[config.mk]
export PLATFORM = asap7
export DESIGN_NAME = keypad_decoder
export DESIGN_NICKNAME = d
export VERILOG_FILES = /design/src/rtl/keypad_decoder.sv
export SDC_FILE = /design/constraint.sdc
export NUM_CORES = 1
export LEC_CHECK = 0
export BUFFER_PORTS_ARGS = -buffer_cell BUFx2_ASAP7_75t_R
export CORE_MARGIN = 2.5
export CORE_UTILIZATION = 55
export CORNER = BC
export CTS_BUF_LIST = BUFx2_ASAP7_75t_R BUFx4_ASAP7_75t_R BUFx8_ASAP7_75t_R
export CTS_CLUSTER_DIAMETER = 30
export DETAILED_ROUTE_END_ITERATION = 16
export HOLD_SLACK_MARGIN = 3.0
export PLACE_DENSITY = 0.77
export RECOVER_POWER = 50
export SLEW_MARGIN = 15
export SYNTH_ARGS = -nofsm -noshare
export SYNTH_HDL_FRONTEND = slang
export SYNTH_SLANG_ARGS = --single-unit
[constraint.sdc]
# times in ps, capacitances in fF
create_clock -name clk -period 320 [get_ports clk]
set_input_delay 32 -clock clk [delete_from_list [all_inputs] [get_ports clk]]
set_output_delay 32 -clock clk [all_outputs]
set_load 2 [all_outputs]
[src/rtl/keypad_decoder.sv]
// keypad_decoder: debounces a 4x4 keypad scanned by a one-hot column sweep.
// Emits a 4-bit key code with single-cycle press/release strobes and holds
// the sweep frozen while a key is being qualified or held down.
module keypad_decoder #(
    parameter int DEBOUNCE_CYCLES = 4,
    parameter int RELEASE_CYCLES  = 4,
    parameter int CNT_W           = 8
) (
    input  logic       clk,
    input  logic       rst,
    input  logic [3:0] col,
    input  logic [3:0] row,
    output logic       key_hold,
    output logic [3:0] key_code,
    output logic       key_valid,
    output logic       key_release,
    output logic       key_down
);

    typedef enum logic [1:0] {
        IDLE        = 2'd0,
        DEBOUNCE    = 2'd1,
        PRESSED     = 2'd2,
        RELEASE_DEB = 2'd3
    } state_t;

    localparam logic [CNT_W-1:0] CNT_ZERO = {CNT_W{1'b0}};
    localparam logic [CNT_W-1:0] CNT_ONE  = {{(CNT_W-1){1'b0}}, 1'b1};
    localparam logic [CNT_W-1:0] CNT_MAX  = {CNT_W{1'b1}};
    localparam logic [CNT_W-1:0] DEB_TERM = CNT_W'(DEBOUNCE_CYCLES);
    localparam logic [CNT_W-1:0] REL_TERM = CNT_W'(RELEASE_CYCLES);

    // True when exactly one of the four lines is active.
    function automatic logic is_onehot4(input logic [3:0] v);
        logic r;
        case (v)
            4'b1000, 4'b0100, 4'b0010, 4'b0001: r = 1'b1;
            default:                            r = 1'b0;
        endcase
        return r;
    endfunction

    // Line index with the MSB as index 0.
    function automatic logic [1:0] onehot_idx(input logic [3:0] v);
        logic [1:0] r;
        case (v)
            4'b1000: r = 2'd0;
            4'b0100: r = 2'd1;
            4'b0010: r = 2'd2;
            4'b0001: r = 2'd3;
            default: r = 2'd0;
        endcase
        return r;
    endfunction

    // Key code from a captured {row, col} pair: row_idx*4 + col_idx.
    function automatic logic [3:0] code_of(input logic [7:0] pat);
        return {onehot_idx(pat[7:4]), onehot_idx(pat[3:0])};
    endfunction

    state_t           state_q, state_d;
    logic [CNT_W-1:0] cnt_q, cnt_d;
    logic [7:0]       cap_q, cap_d;
    logic [3:0]       key_code_q, key_code_d;
    logic             key_valid_q, key_valid_d;
    logic             key_release_q, key_release_d;
    logic             key_down_q, key_down_d;

    logic             sample_valid_s;
    logic             sample_match_s;
    logic             row_zero_s;
    logic [CNT_W-1:0] cnt_inc_s;

    // Sample qualification and saturating counter increment.
    always_comb begin
        sample_valid_s = is_onehot4(row) & is_onehot4(col);
        sample_match_s = ({row, col} == cap_q);
        row_zero_s     = (row == 4'b0000);
        if (cnt_q == CNT_MAX) begin
            cnt_inc_s = cnt_q;
        end else begin
            cnt_inc_s = cnt_q + CNT_ONE;
        end
    end

    // Freeze the sweep as soon as a valid key is seen and while one is active.
    always_comb begin
        key_hold = 1'b0;
        if (rst) begin
            key_hold = 1'b0;
        end else if (state_q != IDLE) begin
            key_hold = 1'b1;
        end else begin
            key_hold = sample_valid_s;
        end
    end

    // Next-state, counter, capture and strobe logic.
    always_comb begin
        state_d       = state_q;
        cnt_d         = cnt_q;
        cap_d         = cap_q;
        key_code_d    = key_code_q;
        key_valid_d   = 1'b0;
        key_release_d = 1'b0;
        case (state_q)
            IDLE: begin
                if (sample_valid_s) begin
                    cap_d = {row, col};
                    if (DEB_TERM == CNT_ONE) begin
                        state_d     = PRESSED;
                        cnt_d       = CNT_ZERO;
                        key_valid_d = 1'b1;
                        key_code_d  = code_of({row, col});
                    end else begin
                        state_d = DEBOUNCE;
                        cnt_d   = CNT_ONE;
                    end
                end else begin
                    cnt_d = CNT_ZERO;
                end
            end
            DEBOUNCE: begin
                if (sample_match_s) begin
                    if (cnt_inc_s == DEB_TERM) begin
                        state_d     = PRESSED;
                        cnt_d       = CNT_ZERO;
                        key_valid_d = 1'b1;
                        key_code_d  = code_of(cap_q);
                    end else begin
                        cnt_d = cnt_inc_s;
                    end
                end else begin
                    state_d = IDLE;
                    cnt_d   = CNT_ZERO;
                end
            end
            PRESSED: begin
                if (row_zero_s) begin
                    if (REL_TERM == CNT_ONE) begin
                        state_d       = IDLE;
                        cnt_d         = CNT_ZERO;
                        key_release_d = 1'b1;
                    end else begin
                        state_d = RELEASE_DEB;
                        cnt_d   = CNT_ONE;
                    end
                end else begin
                    state_d = PRESSED;
                end
            end
            RELEASE_DEB: begin
                if (row_zero_s) begin
                    if (cnt_inc_s == REL_TERM) begin
                        state_d       = IDLE;
                        cnt_d         = CNT_ZERO;
                        key_release_d = 1'b1;
                    end else begin
                        cnt_d = cnt_inc_s;
                    end
                end else begin
                    state_d = PRESSED;
                    cnt_d   = CNT_ZERO;
                end
            end
            default: begin
                state_d = IDLE;
                cnt_d   = CNT_ZERO;
            end
        endcase
        key_down_d = (state_d == PRESSED) || (state_d == RELEASE_DEB);
    end

    // State and output registers with synchronous reset.
    always_ff @(posedge clk) begin
        if (rst) begin
            state_q       <= IDLE;
            cnt_q         <= CNT_ZERO;
            cap_q         <= 8'h00;
            key_code_q    <= 4'h0;
            key_valid_q   <= 1'b0;
            key_release_q <= 1'b0;
            key_down_q    <= 1'b0;
        end else begin
            state_q       <= state_d;
            cnt_q         <= cnt_d;
            cap_q         <= cap_d;
            key_code_q    <= key_code_d;
            key_valid_q   <= key_valid_d;
            key_release_q <= key_release_d;
            key_down_q    <= key_down_d;
        end
    end

    assign key_code    = key_code_q;
    assign key_valid   = key_valid_q;
    assign key_release = key_release_q;
    assign key_down    = key_down_q;

endmodule

======== Word level (Yosys, flattened, before mapping) ========
Cells that the tools add are included.
W data, S select, Z words.
word-level totals
  flip-flop bits (word level) ............. 25
  input bits .............................. 10
  output and inout port bits .............. 8
operators by class
  multiplexer cells ....................... 21
  eq/ne operators ......................... 23
  bitwise logic cells ..................... 5
  reduce and logical (&&, ||, !) cells .... 10
  add/subtract/negate cells ............... 1
operator list
  kind                   count
  $mux W8                5
  $pmux W8 S4            1
  $eq A4 B1 Y1 const B   4
  $eq A4 B2 Y1 const B   4
  $eq A4 B3 Y1 const B   4
  $pmux W2 S3            2
  $mux W2                5
  $add A8 B1 Y8 const B  1
  $eq A2 B2 Y1 const B   4
  $eq A4 B4 Y1 const B   2
  $eq A8 B3 Y1 const B   1
  $eq A8 B8 Y1           1
  $eq A8 B8 Y1 const B   1
  $pmux W2 S4            1
  $reduce_or A4 Y1       2
  $mux W1                7
  $reduce_or A3 Y1       2
  $logic_not A4 Y1       1
  $not A1 Y1             4
  $reduce_and A3 Y1      1
  $eq A2 B1 Y1 const B   1
  $logic_not A2 Y1       1
  $ne A2 B2 Y1 const B   1
  $reduce_and A2 Y1      1
  other kinds (3)        3

======== Logic depth before layout (Yosys ltp) ========
Gate-level depths: netlist of the first run.
  word-level depth ........................ 8
  depth in mapped cells ................... 7

======== Least setup slack after synthesis of the first run ========
Ideal clock, no wire load.
  path kind ............................... register to register
  start point ............................. register cap_q[3]
  end point ............................... register key_code_q[3] (netlist: key_code[3])
  arrival ................................. 173.8 ps
  stages on the path, launching flop included .. 7
  data required time ...................... 304.8 ps
  clock period less this slack ............ 189.0 ps
  slack ................................... 131.0 ps
  cells stage by stage .................... DFFHQNx1 > XNOR2x2 > OR4x1 > OR4x1 > BUFx6f > NAND2x1 > OA211x2
between the ends
  word-level cells in the longest chain between the ends .. 2
ends and longest elaborated chain
  item                                RTL line  text
  start: declaration                  63        logic [7:0] cap_q, cap_d;
  start signal: assignment            187       cap_q <= cap_d;
  $eq A8 B8 Y1                        77        sample_match_s = ({row, col} == cap_q);
  $reduce_and A3 Y1 (no source line)  -
  end signal: assignment              188       key_code_q <= key_code_d;
  end: declaration                    64        logic [3:0] key_code_q, key_code_d;
No other way between the ends.
A chain may end at the register's enable or synchronous reset.

======== Final worst setup path of the first run ========
  start point ............................. input row[1]
  end point ............................... output key_hold
between the ends
  word-level cells in the longest chain between the ends .. 6
  elaborated cells between the ends (all ways) .. 9
ends and longest elaborated chain
  item                                  RTL line  text
  start: declaration                    12        input logic [3:0] row,
  $eq A4 B4 Y1 (tied with other cells)  36        case (v)
  $reduce_or A4 Y1 (*)                  36
  $mux W1 (*)                           36
  $and A1 B1 Y1 (*)                     76        sample_valid_s = is_onehot4(row) & is_onehot4(col);
  $mux W1 (*)                           91        end else if (state_q != IDLE) begin
  $mux W1 (*)                           89        if (rst) begin
  end: declaration                      13        output logic key_hold,
Mark *: on every way between the ends. The rest lies on a longest branch, timed or not.

==> results of run 1 <==
## path summary, 6_finish.rpt
| kind | to | slack, ps |
|---|---|---|
| min | state_q[1] | 12 |
| max | key_hold | 109 |
| min reg2reg | cnt_q[4] | 45 |
| max reg2reg | key_code[3] | 110 |
## stage by stage
| step | setup WS (ps) | cell area [µm²] |
|---|---|---|
| floorplan | 131 | 21.8 |
| global placement | 110 | 23.6 |
| detailed placement | 108 | 23.6 |
| CTS | 110 | 24.0 |
| global route | 101 | 24.0 |
| finish | 109 | 24.0 |
## state kept, by name, summed over array words and instances, names as in the netlist
signal,count
key_valid,1
key_code,4
key_release,1
cap_q,8
state_q,2
cnt_q,8
## critical path, cell delays in order
cell     delay [ps]
BUFx2            17
XNOR2x1          19
OR3x1            13
AND3x1           38
OA211x2          32
NOR2x1            8
BUFx2            18
## power groups by stage
| stage | combinational, W | sequential [W] | clock [W] |
|---|---|---|---|
| detailed placement | 0.0000316 | 0.000123 | 0 |
| CTS | 0.0000318 | 0.000119 | 0.0000622 |
| global placement | 0.0000312 | 0.000123 | 0 |
| global route | 0.0000331 | 0.000119 | 0.0000649 |
| floorplan | 0.0000257 | 0.000123 | 0 |
| finish | 0.0000318 | 0.000119 | 0.0000610 |
## cell families (layout without fill, tap and decap cells)
group | count (synthesis) | after routing | share of synthesized area (%)
DFF | 24 | 24 | 32.1
xor gates and xnor gates | 13 | 13 | 9.69
AOI/OAI and AO/OA | 34 | 34 | 18.0
and+or+nand+nor | 69 | 69 | 31.1
buffers and inverters | 36 | 49 | 9.09
## cells in the mapped netlist
cell type	count
OR3x1	12
OA211x2	12
INVx2	1
AND2x2	8
NOR3x1	3
XNOR2x1	2
OAI22x1	2
BUFx2	5
XNOR2x2	7
XOR2x2	4
OR2x2	2
OR5x1	2
OR4x2	1
DFFHQNx1	24
NAND3x1	2
NAND2x1	7
OR4x1	16
OA21x2	4
NOR2x1	5
BUFx3	1
AOI211x1	2
BUFx6f	2
OAI21x1	2
AND3x1	7
AO21x1	6
OA33x2	1
AND3x2	1
INVx1	27
AOI21x1	5
AND4x1	3
## cell type report
class	instances	area [µm²]	area share (%)
Multi-Input combinational cell	116	12.8	53.5
Sequential cell	24	7.00	29.2
Tap cell	44	1.28	5.35
Timing Repair Buffer	17	1.24	5.17
Inverter	28	1.22	5.11
Clock buffer	4	0.394	1.64
## layout by cell type, fill, tap and decap left out, drive strengths merged, types with 3 or more instances in the layout
master	n
AND2	8
BUF	21
AO21	6
OA211	12
NOR2	5
AOI21	5
XNOR2	9
INV	28
AND4	3
OR4	17
OA21	4
AND3	8
NOR3	3
OR3	12
DFFHQN	24
XOR2	4
NAND2	7
## layer usage
layer  vias up  part of all wire [%]
M1         637                     -
M2         845                    40
M3          98                    45
M4          10                    12
M5           0                   2.8
M6           0                     0
M7           -                     0
==> flow_summary.yaml, run 1 <==
clocking:
  post_cts_resized: 0
  cts_made_buffers: 3
  clk_pin_slew_ps: 29
  cts_tree: "done"
  hold_buffers: 0
  cts_sinks: 24
  insertion_delay_ps: 36
  clock-root-buffer: "BUFx2"
  cts_setup_buffers: 0
  htreeDepth: 1
  cts_buffer_depth: 2
die:
  start_util_pct: 59.1
  dieWidth_um: 11.3
  design.die.area_um2: 128
  io_pins: 18
  rows: 22
  core_um2: 36.9
  die_h_um: 11.3
setup_path:
  critPathRequiredTime_ps: 288
  worst_ep_arrival_time_ps: 179
  crit_type: "in -> out"
  end_kind: "primary output"
  path_max_fanout: 10
  cp-startpoint: "row[1]"
  start_kind: "input port"
  reg2reg_depth: 5
  r2r_start: "state_q[1]"
detailed_routing:
  dr_wl_m3_um: 176
  antenna_left: 0
  drt_iter0_markers: 123
  wirelength_um: 393
  vias_per_cell: 6.82
  drtPass1Iterations: 3
  wl_per_cell_um: 1.69
  wl_m2_um: 159
  vias: 1590
  drc: 0
  wl_m4_um: 46
timing:
  whs_ps: 12.1
  fin_crit_sh_pct: 65.9
  max_slew_margin_pct: 80.0
  hold_viol: 0
  fin_skew_ps: 2.89
  slew_viol_final: 0
  layout_min_cycle_time_ps: 211
  tightestPinTransition_ps: 64.1
  rsz0062_at_grt: "false"
  fin_setup_tns_ps: 0
  fmax_ghz: 4.74
  final-setup-viol-count: 0
finish:
  antenna_cells: 0
  fillCellCount: 207
  syn_to_final_growth_pct: 9.89
  final_util_pct: 65.0
  fin_nets: 200
  fin_cells: 233
  drive_gt1_share_pct: 32.3
global_route:
  grt_pass1_vias: 1371
  grt_pass1_wl_um: 633
  overflow: 0
  m2_usage_pct: 9.21
  track_usage_pct: 3.75
  grt_use_m3_pct: 6.57
  grt_max_degree: 15
  top_usage_layer: "M2"
  use_m4_pct: 1.54
power:
  leakagePower_nw: 15.0
  power.switching_w: 0.0000526
  powerDensity_mw_per_mm2: 8830
  ir_worst_vdd_uv: 3100
  swShare_pct: 24.8
  clock_power_share_pct: 28.8
  p_total_w: 0.000212
  comb_power_share_pct: 15.0
  p_int_w: 0.000159
  p_seq_share_pct: 56.1
yosys:
  netlist_instances: 176
  syn_area_um2: 21.8
  synth_nets: 186
  synth_area_leaders: "DFFHQNx1 (32%), OR4x1 (7.5%), OA211x2 (6.4%), INVx1 (5.4%), XNOR2x2 (5.1%)"
  synth-seq-cells: 24
  yosysSeqAreaShare_pct: 32.1
  post-synth-top-area-cell: "DFFHQNx1"
  synth_cell_types: 30
  synth_area_per_cell_um2: 0.124
  ys_warn_count: 1
  netlist.area_leader.share_pct: 32.1
placed_design:
  gp_congestion: 0.497
  place.detailed.hpwl_um: 300
  placedCellCount: 229
  port_buffers: 17
run:
  cap_violations: 0
min_path:
  min_from: "rst"
  worst_hold_path_type: "in -> reg"
  min_path_cells: 2
outcome:
  outcome: "completed"
No activity file was read; power rests on OpenSTA's default activity.
==> run 2: changes to the inputs <==
--- a/config.mk
+++ b/config.mk
@@ -7,13 +7,13 @@
 export LEC_CHECK = 0
 export BUFFER_PORTS_ARGS = -buffer_cell BUFx2_ASAP7_75t_R
 export CORE_MARGIN = 2.5
-export CORE_UTILIZATION = 55
+export CORE_UTILIZATION = 54
 export CORNER = BC
 export CTS_BUF_LIST = BUFx2_ASAP7_75t_R BUFx4_ASAP7_75t_R BUFx8_ASAP7_75t_R
 export CTS_CLUSTER_DIAMETER = 30
 export DETAILED_ROUTE_END_ITERATION = 16
 export HOLD_SLACK_MARGIN = 3.0
-export PLACE_DENSITY = 0.77
+export PLACE_DENSITY = 0.79
 export RECOVER_POWER = 50
 export SLEW_MARGIN = 15
 export SYNTH_ARGS = -nofsm -noshare
==> constraint.sdc (replaced) <==
# times in ps, capacitances in fF
create_clock -name clk -period 190 [get_ports clk]
set_input_delay 19 -clock clk [delete_from_list [all_inputs] [get_ports clk]]
set_output_delay 19 -clock clk [all_outputs]
set_load 2 [all_outputs]
==> run 2 against run 1 <==
Compared with the run above: combinational power rose by 100%; final cell count rose by 9.4%; critical path depth fell by 1; cell area rose by 8.0%.
==> flow_summary.yaml, run 2 (synthesis results as in run 1) <==
power:
  p_seq_share_pct: 56.6
  comb_power_share_pct: 18.2
  p_int_w: 0.000253
  power.switching_w: 0.0000955
  swShare_pct: 27.4
  clock_power_share_pct: 25.1
  leakagePower_nw: 18.2
  p_total_w: 0.000349
  powerDensity_mw_per_mm2: 13500
  ir_worst_vdd_uv: 4820
die:
  rows: 22
  die_h_um: 11.4
  design.die.area_um2: 129
  dieWidth_um: 11.4
  core_um2: 37.2
  io_pins: 18
  start_util_pct: 58.6
clocking:
  insertion_delay_ps: 37
  clk_pin_slew_ps: 32
  clock-root-buffer: "BUFx2"
  cts_made_buffers: 3
  cts_tree: "done"
  htreeDepth: 1
  post_cts_resized: 0
  cts_sinks: 24
  cts_buffer_depth: 2
finish:
  layout_common_cells: "INVx1 (28), DFFHQNx1 (24), BUFx2 (22)"
  antenna_cells: 0
  fin_nets: 222
  final_util_pct: 69.6
  syn_to_final_growth_pct: 18.6
  fin_area_um2: 25.9
  final_common_cell: "INVx1"
  drive_gt1_share_pct: 39.3
global_route:
  grt_pass1_vias: 1529
  track_usage_pct: 4.08
  grt_max_degree: 15
  overflow: 0
  grt_pass1_wl_um: 698
timing:
  slew_viol_final: 0
  tightestPinTransition_ps: 61.5
  max_slew_margin_pct: 80.8
  final-setup-viol-count: 0
  fin_setup_tns_ps: 0
  whs_ps: 8.16
  fin_skew_ps: 3.25
  hold_viol: 0
  fmax_ghz: 5.36
  rsz0062_at_grt: "true"
  fin_crit_sh_pct: 98.3
  layout_min_cycle_time_ps: 187
outcome:
  outcome: "completed"
setup_path:
  cpMostUsedCell: "OR4x1"
  end_kind: "flop"
  worst_ep_arrival_time_ps: 217
  cp_slowest_cell: "DFFHQNx1"
  slowest_delay_ps: 45
  critPathRequiredTime_ps: 220
  critical_path.top_delay_family: "simple AND/OR/NAND/NOR gates"
  path_max_fanout: 8
  start_kind: "flop"
  cp.buffers_inverters: 1
  crit_type: "reg -> reg"
  path_cells: "XNOR2x2 -> OR4x1 -> OR4x1 -> BUFx6f -> NAND2x1 -> OA211x2"
detailed_routing:
  drt_iter0_markers: 39
  drc: 0
  vias: 1687
  wl_m4_um: 45
  dr_wl_m3_um: 193
  antenna_left: 0
  vias_per_cell: 6.62
  wl_per_cell_um: 1.61
  wl_m2_um: 156
  wirelength_um: 410
  drtPass1Iterations: 3
placed_design:
  place.detailed.hpwl_um: 322
  port_buffers: 17
  dpl_cell_area_um2: 25.2
  gp_congestion: 0.507
run:
  cap_violations: 0
min_path:
  worst_hold_path_type: "in -> reg"
==> run 2: layer usage <==
layer	track usage, %	up-vias	part of all wire, %
M5	1.23	0	3.4
M7	0	-	0
M1	-	682	-
M2	9.25	898	38
M4	1.59	13	11
M3	7.75	94	47
M6	0	0	0
==> run 2: through the flow <==
stage	setup WS, ps	cells
final	3.28	255
after global routing	-1.51	255
after CTS	1.02	252
after detailed placement	0.187	247
after global placement	2.25	247
after floorplan	0.963	176
==> run 2: timing repair <==
item	CTS	global route
hold endpoints to repair	4	0
setup buffers	0	3
endpoints found under the setup margin	0	5
hold buffers	1	0
==> run 2: cell type report <==
type	instances	area [µm²]
inverter	28	1.22
tap	44	1.28
timing repair buffer	39	3.25
fill	213	11.3
clock buffer	3	0.219
sequential	24	7.00
multi-input combinational	116	12.8
clock inverter	1	0.0729
==> run 2: worst register-to-register path: stages (launching register included) <==
cell	delay, ps
DFFHQNx1	45
XNOR2x2	27
OR4x1	33
OR4x1	29
BUFx6f	17
NAND2x1	9
OA211x2	20
==> run 2: worst paths after layout <==
check / start / endpoint / slack (ps) / cells after the start
setup / recovery: cap_q[6] / key_code[2] / 3 / 6
hold / removal: rst / state_q[1] / 8 / 3
setup reg to reg: cap_q[6] / key_code[2] / 3 / 6
hold reg to reg: cnt_q[4] / cnt_q[4] / 45 / 1
==> run 2: power groups by stage <==
stage | registers, W | logic [W] | clock network [W]
after floorplan | 0.000206 | 0.0000432 | 0
after global placement | 0.000205 | 0.0000620 | 0
after detailed placement | 0.000205 | 0.0000628 | 0
after CTS | 0.000198 | 0.0000634 | 0.0000882
after global routing | 0.000198 | 0.0000664 | 0.0000932
final | 0.000198 | 0.0000636 | 0.0000876
